==> src/rtl/vram_writer_pkg.sv <==
// Shared opcodes, counter widths and FSM state encoding for the VRAM command engine.
// Optional FILL command is compiled in with VRAM_WRITER_FILL_EN.
package vram_writer_pkg;

    localparam logic [7:0] OP_SETADDR = 8'h01;
    localparam logic [7:0] OP_WRITE   = 8'h02;
    localparam logic [7:0] OP_CTL     = 8'h03;
    localparam logic [7:0] OP_FILL    = 8'h04;

    localparam int unsigned WCNT_W = 9;
    localparam int unsigned FCNT_W = 16;

    typedef enum logic [3:0] {
        ST_IDLE,
        ST_ADDR_HI,
        ST_ADDR_LO,
        ST_WR_LEN,
        ST_WR_DATA,
        ST_CTL_IDX,
        ST_CTL_VAL,
        ST_FILL_HI,
        ST_FILL_LO,
        ST_FILL_VAL,
        ST_FILL_RUN
    } state_t;

endpackage

==> src/rtl/vram_write_port.sv <==
// Registered bus-output stage: turns a write request into a one-cycle strobe
// with address/data held between writes.
module vram_write_port #(
    parameter int unsigned ADDR_W = 13
) (
    input  logic              clk,
    input  logic              reset,
    input  logic              i_we,
    input  logic              i_ctl,
    input  logic [ADDR_W-1:0] i_addr,
    input  logic [7:0]        i_data,
    output logic              o_we,
    output logic              o_sel_ram,
    output logic              o_sel_ctl,
    output logic [ADDR_W-1:0] o_addr,
    output logic [7:0]        o_dout
);

    // Strobe and select for exactly one cycle per request; addr/dout update only on a write.
    always_ff @(posedge clk) begin
        if (reset) begin
            o_we      <= 1'b0;
            o_sel_ram <= 1'b0;
            o_sel_ctl <= 1'b0;
            o_addr    <= '0;
            o_dout    <= '0;
        end else begin
            o_we      <= i_we;
            o_sel_ram <= i_we & ~i_ctl;
            o_sel_ctl <= i_we & i_ctl;
            if (i_we) begin
                o_addr <= i_addr;
                o_dout <= i_data;
            end
        end
    end

endmodule

==> src/rtl/vram_writer.sv <==
// Byte-stream command decoder driving the video block's CPU write port.
// Define VRAM_WRITER_FILL_EN to compile in the FILL (0x04) command.
module vram_writer
    import vram_writer_pkg::*;
#(
    parameter int unsigned ADDR_W = 13,
    parameter int unsigned CTL_W  = 4
) (
    input  logic              clk,
    input  logic              reset,
    input  logic [7:0]        in_data,
    input  logic              in_valid,
    output logic              in_ready,
    output logic              sel_ram,
    output logic              sel_ctl,
    output logic              we,
    output logic [ADDR_W-1:0] addr,
    output logic [7:0]        dout,
    output logic              busy,
    output logic              err
);

    state_t              r_state, w_next_state;
    logic [ADDR_W-1:0]   r_addr_ptr, w_addr_ptr;
    logic [7:0]          r_hi, w_hi;
    logic [CTL_W-1:0]    r_idx, w_idx;
    logic [WCNT_W-1:0]   r_wcnt, w_wcnt;
    logic                r_busy;
    logic                r_err, w_err;
    logic                w_accept;
    logic                w_req_we;
    logic                w_req_ctl;
    logic [ADDR_W-1:0]   w_req_addr;
    logic [7:0]          w_req_data;
`ifdef VRAM_WRITER_FILL_EN
    logic [FCNT_W-1:0]   r_fcnt, w_fcnt;
    logic [7:0]          r_fval, w_fval;
    logic                r_in_ready;

    assign in_ready = r_in_ready;
`else
    assign in_ready = 1'b1;
`endif

    assign w_accept = in_valid & in_ready;
    assign busy     = r_busy;
    assign err      = r_err;

    // Next-state, datapath updates and write-request generation.
    always_comb begin
        w_next_state = r_state;
        w_addr_ptr   = r_addr_ptr;
        w_hi         = r_hi;
        w_idx        = r_idx;
        w_wcnt       = r_wcnt;
        w_err        = 1'b0;
        w_req_we     = 1'b0;
        w_req_ctl    = 1'b0;
        w_req_addr   = r_addr_ptr;
        w_req_data   = in_data;
`ifdef VRAM_WRITER_FILL_EN
        w_fcnt       = r_fcnt;
        w_fval       = r_fval;
`endif
        case (r_state)
            ST_IDLE: begin
                if (w_accept) begin
                    case (in_data)
                        OP_SETADDR: w_next_state = ST_ADDR_HI;
                        OP_WRITE:   w_next_state = ST_WR_LEN;
                        OP_CTL:     w_next_state = ST_CTL_IDX;
`ifdef VRAM_WRITER_FILL_EN
                        OP_FILL:    w_next_state = ST_FILL_HI;
`endif
                        default:    w_err = 1'b1;
                    endcase
                end
            end
            ST_ADDR_HI: begin
                if (w_accept) begin
                    w_hi         = in_data;
                    w_next_state = ST_ADDR_LO;
                end
            end
            ST_ADDR_LO: begin
                if (w_accept) begin
                    w_addr_ptr   = ADDR_W'({r_hi, in_data});
                    w_next_state = ST_IDLE;
                end
            end
            ST_WR_LEN: begin
                if (w_accept) begin
                    w_wcnt       = (in_data == 8'h00) ? WCNT_W'(256) : WCNT_W'(in_data);
                    w_next_state = ST_WR_DATA;
                end
            end
            ST_WR_DATA: begin
                if (w_accept) begin
                    w_req_we   = 1'b1;
                    w_addr_ptr = r_addr_ptr + ADDR_W'(1);
                    w_wcnt     = r_wcnt - WCNT_W'(1);
                    if (r_wcnt == WCNT_W'(1)) begin
                        w_next_state = ST_IDLE;
                    end
                end
            end
            ST_CTL_IDX: begin
                if (w_accept) begin
                    w_idx        = in_data[CTL_W-1:0];
                    w_next_state = ST_CTL_VAL;
                end
            end
            ST_CTL_VAL: begin
                if (w_accept) begin
                    w_req_we     = 1'b1;
                    w_req_ctl    = 1'b1;
                    w_req_addr   = ADDR_W'(r_idx);
                    w_next_state = ST_IDLE;
                end
            end
`ifdef VRAM_WRITER_FILL_EN
            ST_FILL_HI: begin
                if (w_accept) begin
                    w_hi         = in_data;
                    w_next_state = ST_FILL_LO;
                end
            end
            ST_FILL_LO: begin
                if (w_accept) begin
                    w_fcnt       = FCNT_W'({r_hi, in_data});
                    w_next_state = ST_FILL_VAL;
                end
            end
            ST_FILL_VAL: begin
                // First write issues on the val byte itself so it lands in the next cycle.
                if (w_accept) begin
                    w_fval = in_data;
                    if (r_fcnt == '0) begin
                        w_next_state = ST_IDLE;
                    end else begin
                        w_req_we     = 1'b1;
                        w_addr_ptr   = r_addr_ptr + ADDR_W'(1);
                        w_fcnt       = r_fcnt - FCNT_W'(1);
                        w_next_state = ST_FILL_RUN;
                    end
                end
            end
            ST_FILL_RUN: begin
                // Remaining writes; one idle cycle after the last request keeps in_ready low through the last write.
                w_req_data = r_fval;
                if (r_fcnt != '0) begin
                    w_req_we   = 1'b1;
                    w_addr_ptr = r_addr_ptr + ADDR_W'(1);
                    w_fcnt     = r_fcnt - FCNT_W'(1);
                end else begin
                    w_next_state = ST_IDLE;
                end
            end
`endif
            default: w_next_state = ST_IDLE;
        endcase
    end

    // State and datapath registers; status flags registered from the next state.
    always_ff @(posedge clk) begin
        if (reset) begin
            r_state    <= ST_IDLE;
            r_addr_ptr <= '0;
            r_hi       <= '0;
            r_idx      <= '0;
            r_wcnt     <= '0;
            r_busy     <= 1'b0;
            r_err      <= 1'b0;
`ifdef VRAM_WRITER_FILL_EN
            r_fcnt     <= '0;
            r_fval     <= '0;
            r_in_ready <= 1'b1;
`endif
        end else begin
            r_state    <= w_next_state;
            r_addr_ptr <= w_addr_ptr;
            r_hi       <= w_hi;
            r_idx      <= w_idx;
            r_wcnt     <= w_wcnt;
            r_busy     <= (w_next_state != ST_IDLE);
            r_err      <= w_err;
`ifdef VRAM_WRITER_FILL_EN
            r_fcnt     <= w_fcnt;
            r_fval     <= w_fval;
            r_in_ready <= (w_next_state != ST_FILL_RUN);
`endif
        end
    end

    vram_write_port #(
        .ADDR_W (ADDR_W)
    ) u_port (
        .clk       (clk),
        .reset     (reset),
        .i_we      (w_req_we),
        .i_ctl     (w_req_ctl),
        .i_addr    (w_req_addr),
        .i_data    (w_req_data),
        .o_we      (we),
        .o_sel_ram (sel_ram),
        .o_sel_ctl (sel_ctl),
        .o_addr    (addr),
        .o_dout    (dout)
    );

endmodule
==> config.mk <==
export PLATFORM = asap7
export DESIGN_NAME = vram_writer
export DESIGN_NICKNAME = d
export VERILOG_FILES = /design/src/rtl/vram_writer_pkg.sv /design/src/rtl/vram_write_port.sv /design/src/rtl/vram_writer.sv
export SDC_FILE = /design/constraint.sdc
export NUM_CORES = 1
export LEC_CHECK = 0
export BUFFER_PORTS_ARGS = -buffer_cell BUFx2_ASAP7_75t_R
export CAP_MARGIN = 20
export CELL_PAD_IN_SITES_DETAIL_PLACEMENT = 1
export CELL_PAD_IN_SITES_GLOBAL_PLACEMENT = 2
export CORE_MARGIN = 1
export CORE_UTILIZATION = 38
export CORNER = BC
export DETAILED_ROUTE_END_ITERATION = 8
export PLACE_DENSITY_LB_ADDON = 0.3
export SLEW_MARGIN = 20
export SYNTH_ARGS = -nofsm -noshare
export SYNTH_HDL_FRONTEND = slang
export SYNTH_SLANG_ARGS = --single-unit
==> constraint.sdc <==
# times in ps, capacitances in fF
create_clock -name clk -period 220 [get_ports clk]
set_input_delay 0 -clock clk [delete_from_list [all_inputs] [get_ports clk]]
set_output_delay 0 -clock clk [all_outputs]
set_load 1 [all_outputs]
==> results of run 1 <==
[worst reg2reg max path: cells and delay by family (launching register included)]
kind	cells	stage delay, ps
AOI/OAI and AO/OA	3	93
DFF	1	44
buffers and inverters	1	29
and+or+nand+nor	1	26
[cell type report]
type	instances	area, um^2	area share
Clock buffer	15	1.764	0.03351
Inverter	54	2.377	0.04514
Multi-Input combinational cell	223	22.93	0.4356
Sequential cell	60	17.50	0.3323
Tap cell	78	2.274	0.04320
Tie cell	1	0.04374	0.0008308
Timing Repair Buffer	75	5.759	0.1094
[how the worst max path moves through the flow]
stage,startpoint,endpoint,slack [ps],cells past startpoint
finish,r_state[2],r_wcnt[3],28,5
global route,r_state[2],r_wcnt[3],24,5
CTS,r_state[1],r_addr_ptr[0],31,6
detailed placement,r_state[1],r_addr_ptr[0],27,6
global placement,r_state[1],r_addr_ptr[0],28,6
floorplan,r_addr_ptr[0],r_addr_ptr[9],11,6
[per-stage QoR]
stage	power [mW]	hold WS [ps]	utilization	cells	instance area, um^2
6_report	0.7964	5.778	0.4629	506	52.65
5_1_grt	0.8168	4.533	0.4629	506	52.65
4_1_cts	0.8006	3.785	0.4629	506	52.65
3_5_place_dp	0.4632	20.50	0.4327	468	49.21
3_3_place_gp	0.4633	20.79	0.4327	468	49.21
2_1_floorplan	0.4517	9.085	-	364	44.89
[power by group through the flow]
| stage | Clock, mW | Sequential [mW] | Combinational (mW) |
|---|---|---|---|
| floorplan | 0 | 0.426 | 0.0253 |
| global placement | 0 | 0.426 | 0.0369 |
| detailed placement | 0 | 0.426 | 0.0368 |
| CTS | 0.343 | 0.412 | 0.0453 |
| global route | 0.358 | 0.412 | 0.0474 |
| finish | 0.339 | 0.412 | 0.0451 |
[placed cells by master (no fill, tap or decap), types with 2 or more instances in the layout]
master,synthesis,final
AND4x1,8,8
BUFx3,0,15
OA211x2,24,24
BUFx12,0,2
AOI221x1,3,3
BUFx4,0,9
AO32x1,21,21
OA21x2,13,13
BUFx2,24,61
AOI211x1,2,2
DFFHQNx1,60,60
AND2x2,11,11
BUFx4f,0,2
AND3x1,9,9
OR3x4,2,2
OAI21x1,6,6
OR3x1,24,24
OR2x2,6,6
AOI21x1,10,10
NAND2x1,23,23
AO21x1,27,27
NOR2x1,15,15
AO22x1,5,5
OR4x1,7,7
INVx1,53,53
[registers in the layout (all words and copies together) (netlist names)]
name / cells
u_port.o_sel_ram: 1
r_state: 3
r_addr_ptr: 13
err: 1
u_port.o_dout: 8
u_port.o_sel_ctl: 1
busy: 1
u_port.o_we: 1
r_hi: 5
r_wcnt: 9
r_idx: 4
u_port.o_addr: 13
[synthesized netlist by cell type, types with 2 or more instances]
master    number  area share
AOI21x1       10       0.026
AOI221x1       3       0.014
NOR2x1        15       0.029
INVx1         53       0.052
NAND2x1       23       0.045
DFFHQNx1      60        0.39
OR4x1          7       0.016
AO21x1        27       0.053
AOI211x1       2      0.0078
OAI21x1        6       0.016
OA211x2       24       0.062
BUFx2         24       0.039
OA21x2        13       0.030
OR2x2          6       0.012
OR3x4          2      0.0058
BUFx6f         2      0.0065
OR3x1         24       0.047
AND3x1         9       0.018
AO32x1        21       0.055
AND4x1         8       0.018
AND2x2        11       0.021
AO22x1         5       0.015
[cell families (layout without fill, tap and decap cells)]
family | Yosys count | in the layout
compound gates | 113 | 113
simple gates | 109 | 109
buf+inv | 80 | 144
flops | 60 | 60
other cells | 1 | 1
xor+xnor | 1 | 1
[per-layer routing]
layer	wire length [um]	vias up	GRT usage
M1	-	1397	-
M2	453	1981	0.1920
M3	515	142	0.1584
M4	72	35	0.02054
M5	33	0	0.03144
M6	0	0	0
M7	0	-	0
==> flow_results.org, run 1 <==
** Status
- Outcome :: finished clean

** Synthesis
- Xor and xnor fraction of the mapped netlist area :: 0.003573
- Share of the yosys chip area belonging to registers :: 0.3897
- For this run, the number of Yosys warnings is 1.
- Adder-cell share of the synthesized area :: 0
- The compound-gate portion of the synthesized area was 0.2835.
- The most used flip-flop cell after synthesis is DFFHQNx1.
- Average cell area after synthesis :: 0.1233 um^2
- Post-synthesis cell area :: 44.89 um^2
- Async set or reset register ratio after synthesis :: 0
- After synthesis, the largest family of logic cells by area is compound AO/OA/AOI/OAI gates.
- Count of unique library cells instantiated by Yosys :: 31
- Counting every instance in the synthesized netlist gives 364.
- Counting flops and latches in the post-synthesis netlist gives 60.
- When the netlist entered floorplanning its net count stood at 375.
- Simple-gate area share of the yosys netlist :: 0.2238

** STA
- Ratio of final minimum period to clock period :: 0.8723
- Timing would allow up to 5211 MHz.
- Pins Over Slew Limit :: 0
- Sum of negative setup slack :: 0 ps
- Worst path setup slack after routing :: 28.10 ps
- The smallest clock period supported by the final layout is computed as 191.9 ps.
- Setup repair after global routing left no endpoint under its margin.
- The final count of hold timing violations is 0.
- Headroom to the max-slew limit came out at 0.7212.
- Number of setup violations in the final report :: 0
- Clock skew :: 2.275 ps
- At the pin with the least slew margin, the transition time is 89.23 ps.

** Clocking
- Hold-fix buffers, CTS :: 23
- Clk Latency, worst-skew pair :: 45 ps
- The number of gates resized after CTS was 0.
- The tree is rooted in a BUFx4.
- Clock Sink Count :: 60
- The clock tree synthesis step divided the H-tree into 3 levels.
- Number of buffers inserted during clock tree synthesis :: 9
- Clock input transition at the sequential cells of the worst setup and hold paths :: 15 ps
- The number of setup buffers added after CTS is 0.
- TritonCTS built the clock tree.
- The longest clock path from root to sink contains 2 buffers.

** Setup path
- The worst setup path is of the register to register kind.
- STA puts the critical path data required time at 265 ps.
- Largest fanout on the critical path :: 19
- The worst register-to-register path begins at r_state[2].
- The slowest stage of the critical path is the DFFHQNx1 cell.
- The number of buffers and inverters on the critical path is 1.
- For the worst setup path, the data arrival time is 236 ps.
- On the worst path, the slowest cell contributes a delay of 44 ps.
- The worst register-to-register path ends at r_wcnt[3].
- Across all register-to-register paths, the minimum setup slack is 28 ps.
- The worst setup path is captured at a register.
- Critical Path, Cell by Cell :: BUFx3 > AND2x2 > OA21x2 > OA211x2 > OA21x2
- The number of cells on the worst reg-to-reg path is 5.
- On the critical path the largest part of the delay comes from compound AO/OA/AOI/OAI gates.
- The worst setup path is launched from a register.
- Cell seen most often among critical-path stages :: OA21x2

** Power and ir drop
- Peak supply drop :: 5.582 mV
- Leakage component of the power :: 34.55 nW
- Of the total power, registers draw 0.517.
- Clk pwr share :: 0.426
- Cell Int Power :: 621.7 uW
- Of the total power, the share spent switching nets is 0.2194.
- Of the total power, combinational logic draws 0.057.
- Pwr dens :: 15130 nW/um^2
- Reported net switching power :: 174.7 uW

** Hold path
- Path class of the lowest-slack min-delay path :: input pin to register
- Worst hold start :: in_data[1]
- Min-Delay Endpoint :: r_wcnt[1]
- Cells on Worst Hold Path :: 5

** Placement
- Before CTS, the worst setup slack after placement is 27.35 ps.
- In this run the tool buffered the top-level ports with 36 buffer cells.
- The HPWL after detailed placement is 761.3 um.
- The congestion estimate from routability-driven global placement came to 0.5563.

** Layout
- Of the cells placed in the final design, the portion with a size suffix greater than 1 is 0.3505.
- Number of filler instances in the final layout :: 778
- Number of inserted diodes :: 0
- The area growth from synthesis to layout is 17.28%.
- Final layout net count :: 435

** Global route
- The first global-routing pass estimated 1687 um of wire.
- For this run the aggregate overflow at the end of global routing stands at 0.
- Pin count of the biggest net entering global routing :: 30
- Global-route usage over all layers :: 0.08224
- The via count of the first global-routing pass was 3396.

** Drt
- Total length of routed wires :: 1074 um
- In the routed layout, each cell is associated on average with a via count of 7.026.
- For this block, the initial DRC count from the detailed router was 85.
- Routed via count :: 3555
- Dividing the detail-routed wire length by the instance count gives 2.123 um.
- Antenna Violating Nets Remaining :: 0
- Number of remaining DRC errors :: 0
- For this run, the detailed router's first-pass iteration total came to 4.

** Run
- The tool flagged a number of max-cap violations equal to 0.

** Floorplan
- The core region is 113.7 um^2.
- During I/O placement, the number of pins put on the boundary was 38.
- Height of the die :: 12.87 um
- Die area :: 165.6 um^2
- Die span in x :: 12.87 um
- Num rows :: 39
- Initial core utilization :: 0.3947
Power figures use the tool's default switching activity.
==> run 2, diff against run 1 <==
- SETUP_SLACK_MARGIN: default -> 50.0
==> run 2 against run 1 <==
  * Clock skew rose by 0.96 ps
  * Clock power rose by 25%
  * Non-clock buffer count is 33 higher
  * The flow now finishes with violations (hold timing)
  * Fmax is 6.8% higher
  * Hold slack worse by 5.8 ps
  * Register-to-register slack gained 12 ps
  * First-iteration DRC count increased by 13%
  * Setup slack better by 12 ps
==> flow_results.org, run 2 (same netlist as run 1, synthesis figures left out) <==
** Placement
- Placed instance area :: 49.48 um^2 (+0.56%)
- The HPWL reported at the end of detailed placement came to 774.7 um (+1.8%).
- Port buffer count :: 36 (unchanged)
- GPL Wtd Cong :: 0.5638 (+1.3%)
- The number of placed instances, taps included was 466 (-0.43%).

** Floorplan
- Top-Level Pins :: 38 (unchanged)
- Die area :: 165.6 um^2 (unchanged)
- The horizontal die dimension was 12.87 um (unchanged).
- The floorplan core area came to 113.7 um^2 (unchanged).
- The initial core utilization was 0.3947 (unchanged).
- The die height was 12.87 um (unchanged).
- The number of placement rows came to 39 (unchanged).

** Power and ir drop
- Leakage component of the power :: 43.74 nW (+27%)
- Peak supply drop :: 6.327 mV (+13%)
- The net switching power of the design came to 189.8 uW (+8.7%).
- The fraction of power spent switching nets is 0.2148 (-0.004590).
- Pwr dens :: 15150 nW/um^2 (+0.16%)
- The share of total power in combinational logic was 0.055 (-0.002).
- The portion of total power attributed to the clock network is 0.479 (+0.053).
- The sequential share of power is 0.466 (-0.051).
- Cell Int Power :: 694.0 uW (+12%)

** STA
- The final count of hold timing violations came to 1 (+1).
- Fin crit period :: 179.7 ps (-12.17 ps)
- The clock tree skew after final layout is 3.233 ps (+0.9576 ps).
- The max-slew violation count was 0 (unchanged).
- The transition time at the pin with the least slew margin was 93.15 ps (+3.927 ps).
- The final count of negative-setup-slack endpoints is 0 (unchanged).
- Highest Clock Rate :: 5564 MHz (+6.8%)
- Setup repair after global routing could not meet its margin everywhere.
- Ratio of final minimum period to clock period :: 0.8169 (-0.05533)
- Relative max-transition margin :: 0.7089 (-0.01227)
- Sum of negative setup slack :: 0 ps (unchanged)
- The worst slack on hold paths is -0.01495 ps (-5.793 ps).

** Drt
- Number of remaining DRC errors :: 0 (unchanged)
- WL/cell :: 2.258 um (+6.4%)
- The count of routing violations after the opening detailed-route iteration was 96 (+13%).
- Iteration count of the initial detailed-routing pass :: 4 (unchanged)
- Routed via count :: 3870 (+8.9%)
- The per-cell via count in the routed design came to 7.140 (+1.6%).
- The total wire length is 1224 um (+14%).
- Antenna Violating Nets Remaining :: 0 (unchanged)

** Setup path
- The worst setup slack for register-to-register paths was 40 ps (+12 ps).
- Critical path type :: register to register
- Count of cells along the worst register-to-register path :: 6 (+1)
- The largest fanout of any net on the critical path is 6 (-13).
- STA classifies the critical path startpoint as a register.
- The critical path starts at r_state[0].
- Type of element capturing the critical path :: register
- The worst register-to-register path ends at r_addr_ptr[9].
- Following the worst setup path forward leads to its endpoint at r_addr_ptr[9].
- Worst R2R Start :: r_state[0]
- The critical path required time came to 259 ps (-6 ps).
- The critical path data arrival time was 219 ps (-18 ps).

** Layout
- The net total in the final layout is 470 (+8.0%).
- The area of all placed cells without fillers was 58.33 um^2 (+11%).
- The antenna diode count is 0 (unchanged).
- In the final layout, the registers with the most flip-flops are r_addr_ptr x13, u_port.o_addr x13, r_wcnt x9.
- In the layout the commonest cells are DFFHQNx1 (57), BUFx2 (56), INVx1 (51), BUFx3 (38), AO21x1 (27).
- The number of filler cells placed in the layout is 813 (+4.5%).
- The library cell used most frequently in the layout, excluding fill and tap cells, is DFFHQNx1.
- Ratio of cells with drive above 1 in the final layout :: 0.4289 (+0.07841)
- The share of the core filled with cells in the final layout is 0.5129 (+0.05000).
- The number of standard cells in the final layout excluding fillers is 542 (+7.1%).
- The area growth from synthesis to layout is 29.94%.

** Global route
- The global-route usage over all layers was 0.08945 (+0.007202).
- Via count of the first global-routing pass :: 3620 (+6.6%)
- The remaining global-route overflow is 0 (unchanged).
- Wire length of the first global-routing pass :: 1858 um (+10%)
- The largest net degree at the start of global routing is 21 (-30%).

** Clocking
- CTS HTree Levels :: 3 (unchanged)
- Number of buffers inserted during clock tree synthesis :: 9 (unchanged)
- Clk Latency, worst-skew pair :: 47 ps (about the same)
- TritonCTS built the clock tree.
- The number of clock sinks was 60 (unchanged).
- Maximum buffer depth of the clock tree :: 2 (unchanged)
- Clock root buffer :: BUFx4
- The post-CTS clock slew at the launch and capture registers of the worst setup and hold paths came to 16 ps (about the same).

** Run
- Max-cap check violation count :: 0 (unchanged)

** Hold path
- Path class of the lowest-slack min-delay path :: input pin to register

** Status
- The flow ran to the end, but the final reports show violations.
- The final reports fail on hold timing.
run 2: cell count changes in the layout (fill, tap and decap cells not counted), moves of 5 or more:
cell,before,now
AND2x2,11,6
BUFx2,61,56
BUFx6f,1,15
BUFx3,15,38
AND2x4,0,5
run 2: power groups by stage:
| stage | Combinational [mW] | Clock [mW] | Sequential, mW |
|---|---|---|---|
| after floorplan | 0.0258 | 0 | 0.426 |
| after global placement | 0.0376 | 0 | 0.426 |
| after detailed placement | 0.0377 | 0 | 0.426 |
| after CTS | 0.0468 | 0.425 | 0.412 |
| after global routing | 0.0508 | 0.438 | 0.411 |
| final | 0.0490 | 0.423 | 0.412 |
run 2: area by class of cell:
| cell class | instances | area, um^2 | area share |
|---|---|---|---|
| clock buffers | 15 | 2.202 | 0.03774 |
| tie cells | 1 | 0.04374 | 0.0007498 |
| flip-flops and latches | 60 | 17.54 | 0.3007 |
| clock inverters | 1 | 0.07290 | 0.001250 |
| well taps | 78 | 2.274 | 0.03899 |
| repair buffers | 108 | 9.564 | 0.1640 |
| inverters | 54 | 2.420 | 0.04149 |
| multi-input cells | 225 | 24.22 | 0.4151 |
run 2: stage by stage:
step / hold slack, ps / worst slack [ps] / power, mW
6_report: -0.01495 / 40.28 / 0.8838
3_5_place_dp: 21.52 / 19.66 / 0.4642
4_1_cts: 0.1925 / 39.59 / 0.8836
3_3_place_gp: 21.33 / 22.28 / 0.4640
2_1_floorplan: 9.263 / 15.32 / 0.4522
5_1_grt: 0.1097 / 36.03 / 0.9002
run 2: metal layers:
| layer | vias to the layer above | GRT usage | wire length, um |
|---|---|---|---|
| M3 | 216 | 0.1837 | 604 |
| M6 | 0 | 0 | 0 |
| M1 | 1472 | - | - |
| M4 | 30 | 0.02344 | 107 |
| M5 | 0 | 0.02270 | 26 |
| M7 | - | 0 | 0 |
| M2 | 2152 | 0.2046 | 486 |
run 2: what timing repair did:
action,CTS,global route
pin swaps,9,22
gates cloned,3,3
setup buffers,25,12
hold buffers,17,0
hold endpoints to repair,34,0
setup endpoints to repair,39,31
resized for setup,17,19
run 2: worst max-delay path, cell delays in order (launching register included):
cell,delay (ps)
DFFHQNx2,54
AND2x4,23
NAND2x2,16
BUFx6f,19
OR4x1,29
OAI21x1,6
AO221x2,24
run 2: worst min-delay path by stage:
stage,cells past startpoint,slack [ps],to,from
global route,5,0.1,r_addr_ptr[2],in_data[2]
CTS,5,0.2,r_addr_ptr[2],in_data[2]
detailed placement,2,22,r_addr_ptr[2],reset
global placement,2,21,r_addr_ptr[2],reset
finish,5,-0.01,r_addr_ptr[2],in_data[2]
floorplan,2,9,u_port.o_sel_ram,reset
==> run 3, diff against run 2 <==
- ABC_AREA: default -> 1
- clock period: 220 -> 170 ps (I/O delays scaled with it)
==> run 3 against run 2 <==
  * The run ends with setup timing unresolved
  * Sequential share of layout area down 1.7 points
  * Power is 40% higher
  * Cell count up 6.5%
  * Non-clock buffer count rose by 14
  * Sequential power rose by 29%
  * Critical path depth is 3 higher
  * Critical endpoint is now r_wcnt[3]
  * Count of clock-buffer cells in the layout decreased by 1
==> flow_results.org, run 3 <==
** Drt
- Iteration count of the initial detailed-routing pass :: 3 (-1)
- WL/cell :: 2.002 um (-11%)
- The total wire length was 1155 um (-5.6%).
- The count of routing violations after the opening detailed-route iteration came to 50 (-48%).
- The residual antenna-violating net count after detailed routing is 0 (unchanged).
- Number of remaining DRC errors :: 0 (unchanged)
- The via total after detailed routing was 3724 (-3.8%).
- Number of vias per cell :: 6.454 (-9.6%)

** Placement
- The global placement routability congestion is 0.5542 (-1.7%).
- Worst Setup Slack post-DPL :: -15.05 ps (-34.71 ps)
- The HPWL reported at the end of detailed placement came to 773 um (-0.22%).
- The count of input and output buffers came to 36 (unchanged).

** Synthesis
- The post-synthesis average cell area came to 0.1221 um^2 (-1.0%).
- For this run, the leading register cell type out of synthesis is DFFHQNx1.
- Post-synthesis cell area :: 45.30 um^2 (+0.91%)
- The number of flip-flops and latches in the synthesized netlist is 60 (unchanged).
- Yosys top cell area share :: 0.3862 (-0.003512)
- Post-synthesis cell type with the largest combined area :: DFFHQNx1
- The most common cell in the synthesized netlist is INVx1.
- Synthesized instance count :: 371 (+1.9%)
- The commonest cells after synthesis are INVx1 (66), DFFHQNx1 (60), AO21x1 (31), NAND2x1 (31), OA21x2 (27).
- Post-synthesis net count :: 382 (+1.9%)
- Async set or reset register ratio after synthesis :: 0 (unchanged)
- The share of synthesized area occupied by flip-flops and latches was 0.3862 (-0.003512).
- The count of warnings emitted by yosys is 1 (unchanged).
- Count of unique library cells instantiated by Yosys :: 33 (+6.5%)
- Biggest area contributors in the synthesized netlist :: DFFHQNx1 (39%), INVx1 (6.4%), OA21x2 (6.1%)

** STA
- The max-slew violation count is 0 (unchanged).
- The clock tree skew after final layout came to 2.430 ps (-0.8024 ps).
- The remaining max-slew budget at the tightest pin was 0.8633 (+0.1544).
- Tightest hold margin :: 4.381 ps (+4.396 ps)
- Sum of negative setup slack :: -112.5 ps (-112.5 ps)
- The final count of negative-setup-slack endpoints was 32 (+32).
- Count of endpoints failing hold in the final timing report :: 0 (-1)
- The shortest period the worst path allows came to 179.4 ps (-0.3587 ps).
- The transition time at the pin with the least slew margin was 43.73 ps (-49.42 ps).
- The timing-limited maximum frequency came to 5575 MHz (+0.20%).
- Setup repair after global routing could not meet its margin everywhere.
- Ratio of final minimum period to clock period :: 1.055 (+0.2382)
- The smallest setup slack after layout is -9.363 ps (-49.64 ps).

** Status
- Violated checks :: setup timing
- The run finished, with violations left.

** Power and ir drop
- The largest vdd supply drop came to 11.09 mV (+75%).
- The share of total power in combinational logic came to 0.056 (about the same).
- The internal power consumption was 981.3 uW (+41%).
- Share of total power consumed by net switching :: 0.2097 (-0.005103)
- Clk pwr share :: 0.515 (+0.036)
- The leakage power is 47.80 nW (+9.3%).
- Pwr dens :: 20130 nW/um^2 (+33%)
- Share of total power in sequential cells :: 0.429 (-0.037)
- The net switching power of the design came to 260.3 uW (+37%).
- The total power came to 1.242 mW (+40%).

** Floorplan
- Area of the placeable core :: 117.2 um^2 (+3.1%)
- Die area :: 166.9 um^2 (+0.76%)
- Top-Level Pins :: 38 (unchanged)
- Height of the die :: 12.92 um (+0.38%)
- The number of placement rows was 40 (+2.6%).
- The horizontal die dimension came to 12.92 um (+0.38%).
- Initial core utilization :: 0.3864 (-0.008302)

** Layout
- Final layout net count :: 503 (+7.0%)
- Area growth from synthesis to layout :: 36.14%
- The storage element area was 17.51 um^2 (-0.17%).
- The number of filler cells placed in the layout came to 863 (+6.2%).
- Number of inserted diodes :: 0 (unchanged)
- Finished Core Util :: 0.5261 (+0.01317)
- The total area of multi-input combinational cells came to 24.54 um^2 (+1.3%).
- Highest-count cells in the layout ignoring fill and taps :: INVx1 (61), BUFx2 (61), DFFHQNx1 (59), BUFx3 (40), AO21x1 (31)
- Ratio of cells with drive above 1 in the final layout :: 0.4728 (+0.04396)
- Largest registers ranked by flip-flop count :: r_addr_ptr x13, u_port.o_addr x13, r_wcnt x9

** Setup path
- Count of cells along the worst register-to-register path :: 9 (+3)
- The worst setup path is of the register to register kind.
- The worst setup path is captured at a register.
- The critical path required time came to 205 ps (-53 ps).
- CP startpoint kind :: register
- R2r setup slk :: -9 ps (-50 ps)
- Largest fanout on the critical path :: 8 (+2)
- The startpoint identified for the worst register-to-register timing path is r_state[1].
- Arr. time, crit path :: 215 ps (-4 ps)
- Worst reg2reg endpoint :: r_wcnt[3]

** Global route
- The largest net degree at the start of global routing is 26 (+24%).
- The first-pass GRT wire length is 1777 um (-4.4%).
- The via count of the first global-routing pass was 3587 (-0.91%).
- Global-route usage over all layers :: 0.08535 (-0.004094)
- The layer flagged by global routing as most heavily used is M3.
- GRT M4 Usage :: 0.01756 (-0.005885)
- The M3 capacity usage during global routing is 0.1870 (+0.003291).
- The M2 usage is 0.1796 (-0.02492).
- The remaining global-route overflow came to 0 (unchanged).

** Clocking
- The insertion delay of the later-clocked pin in the worst-skew pair is 46 ps (about the same).
- Clock Sink Count :: 60 (unchanged)
- The root buffer cell chosen for the clock tree is BUFx4.
- The worst-case clock buffer depth was 2 (unchanged).
- Number of buffers inserted during clock tree synthesis :: 9 (unchanged)
- CTS HTree Levels :: 3 (unchanged)
- TritonCTS built the clock tree.
- Clock input transition at the sequential cells of the worst setup and hold paths :: 16 ps (about the same)

** Hold path
- Worst hold start :: in_data[0]
- The worst hold path depth was 4 (-1).
- Min-Delay Endpoint :: u_port.o_dout[0]
- Path class of the lowest-slack min-delay path :: input pin to register

** Run
- Max-cap check violation count :: 0 (unchanged)
run 3: per-stage QoR:
step,cell area [um^2],std cells
2_1_floorplan,45.90,371
3_3_place_gp,53.10,512
3_5_place_dp,53.10,512
4_1_cts,59.72,567
5_1_grt,61.67,577
6_report,61.67,577
run 3: worst max-delay path by stage:
stage / startpoint / end / slack (ps) / depth (start not counted)
6_report: r_state[1] / r_wcnt[3] / -9 / 9
5_1_grt: r_state[2] / r_addr_ptr[1] / -15 / 9
4_1_cts: r_state[1] / r_wcnt[3] / -6 / 9
3_5_place_dp: r_state[0] / r_addr_ptr[1] / -15 / 9
3_3_place_gp: r_state[0] / r_addr_ptr[1] / -11 / 9
2_1_floorplan: r_addr_ptr[0] / r_addr_ptr[8] / -13 / 8
run 3: logic make-up (layout without fill, tap and decap cells):
group / after synthesis / in the layout / synth area share
XOR/XNOR: 2 / 2 / 0.007081
AO/OA/AOI/OAI: 120 / 120 / 0.2836
buffers and inverters: 87 / 209 / 0.1027
other: 1 / 1 / 0.0009656
flip-flops: 60 / 60 / 0.3862
AND/OR/NAND/NOR: 101 / 105 / 0.2195
run 3: per-layer routing:
layer,routed length [um],vias up
M6,0,0
M4,54,42
M5,35,0
M7,0,-
M1,-,1470
M2,441,2080
M3,624,132
run 3: cell type report:
type	instances	share of cell area
repair buffers	122	0.1794
clock buffers	14	0.04184
inverters	70	0.05508
tie cells	1	0.0007092
clock inverters	2	0.002364
flip-flops and latches	60	0.2839
multi-input cells	227	0.3979
repair inverters	1	0.0009456
well taps	80	0.03783
run 3: worst max-delay path: stages, from the launching register on:
cell,delay (ps)
DFFHQNx1,46
NOR2x1,14
AND2x2,17
INVx2,6
AO21x1,17
BUFx6f,17
INVx8,9
OAI21x1,11
AO21x1,20
AOI21x1,8
run 3: what timing repair did:
item | 4_1_cts | 5_1_grt
endpoints found under the hold margin | 38 | 0
setup buffers | 9 | 9
hold buffers | 25 | 0
setup endpoints to repair | 60 | 60
gates resized for setup | 24 | 26
gates cloned | 5 | 1
pin swaps | 26 | 21
run 3: power groups by stage:
stage          clock, mW  combinational, mW  sequential (mW)
2_1_floorplan          0             0.0341            0.552
3_3_place_gp           0             0.0504            0.552
3_5_place_dp           0             0.0507            0.552
4_1_cts            0.644             0.0660            0.533
5_1_grt            0.661             0.0723            0.532
6_report           0.640             0.0695            0.533
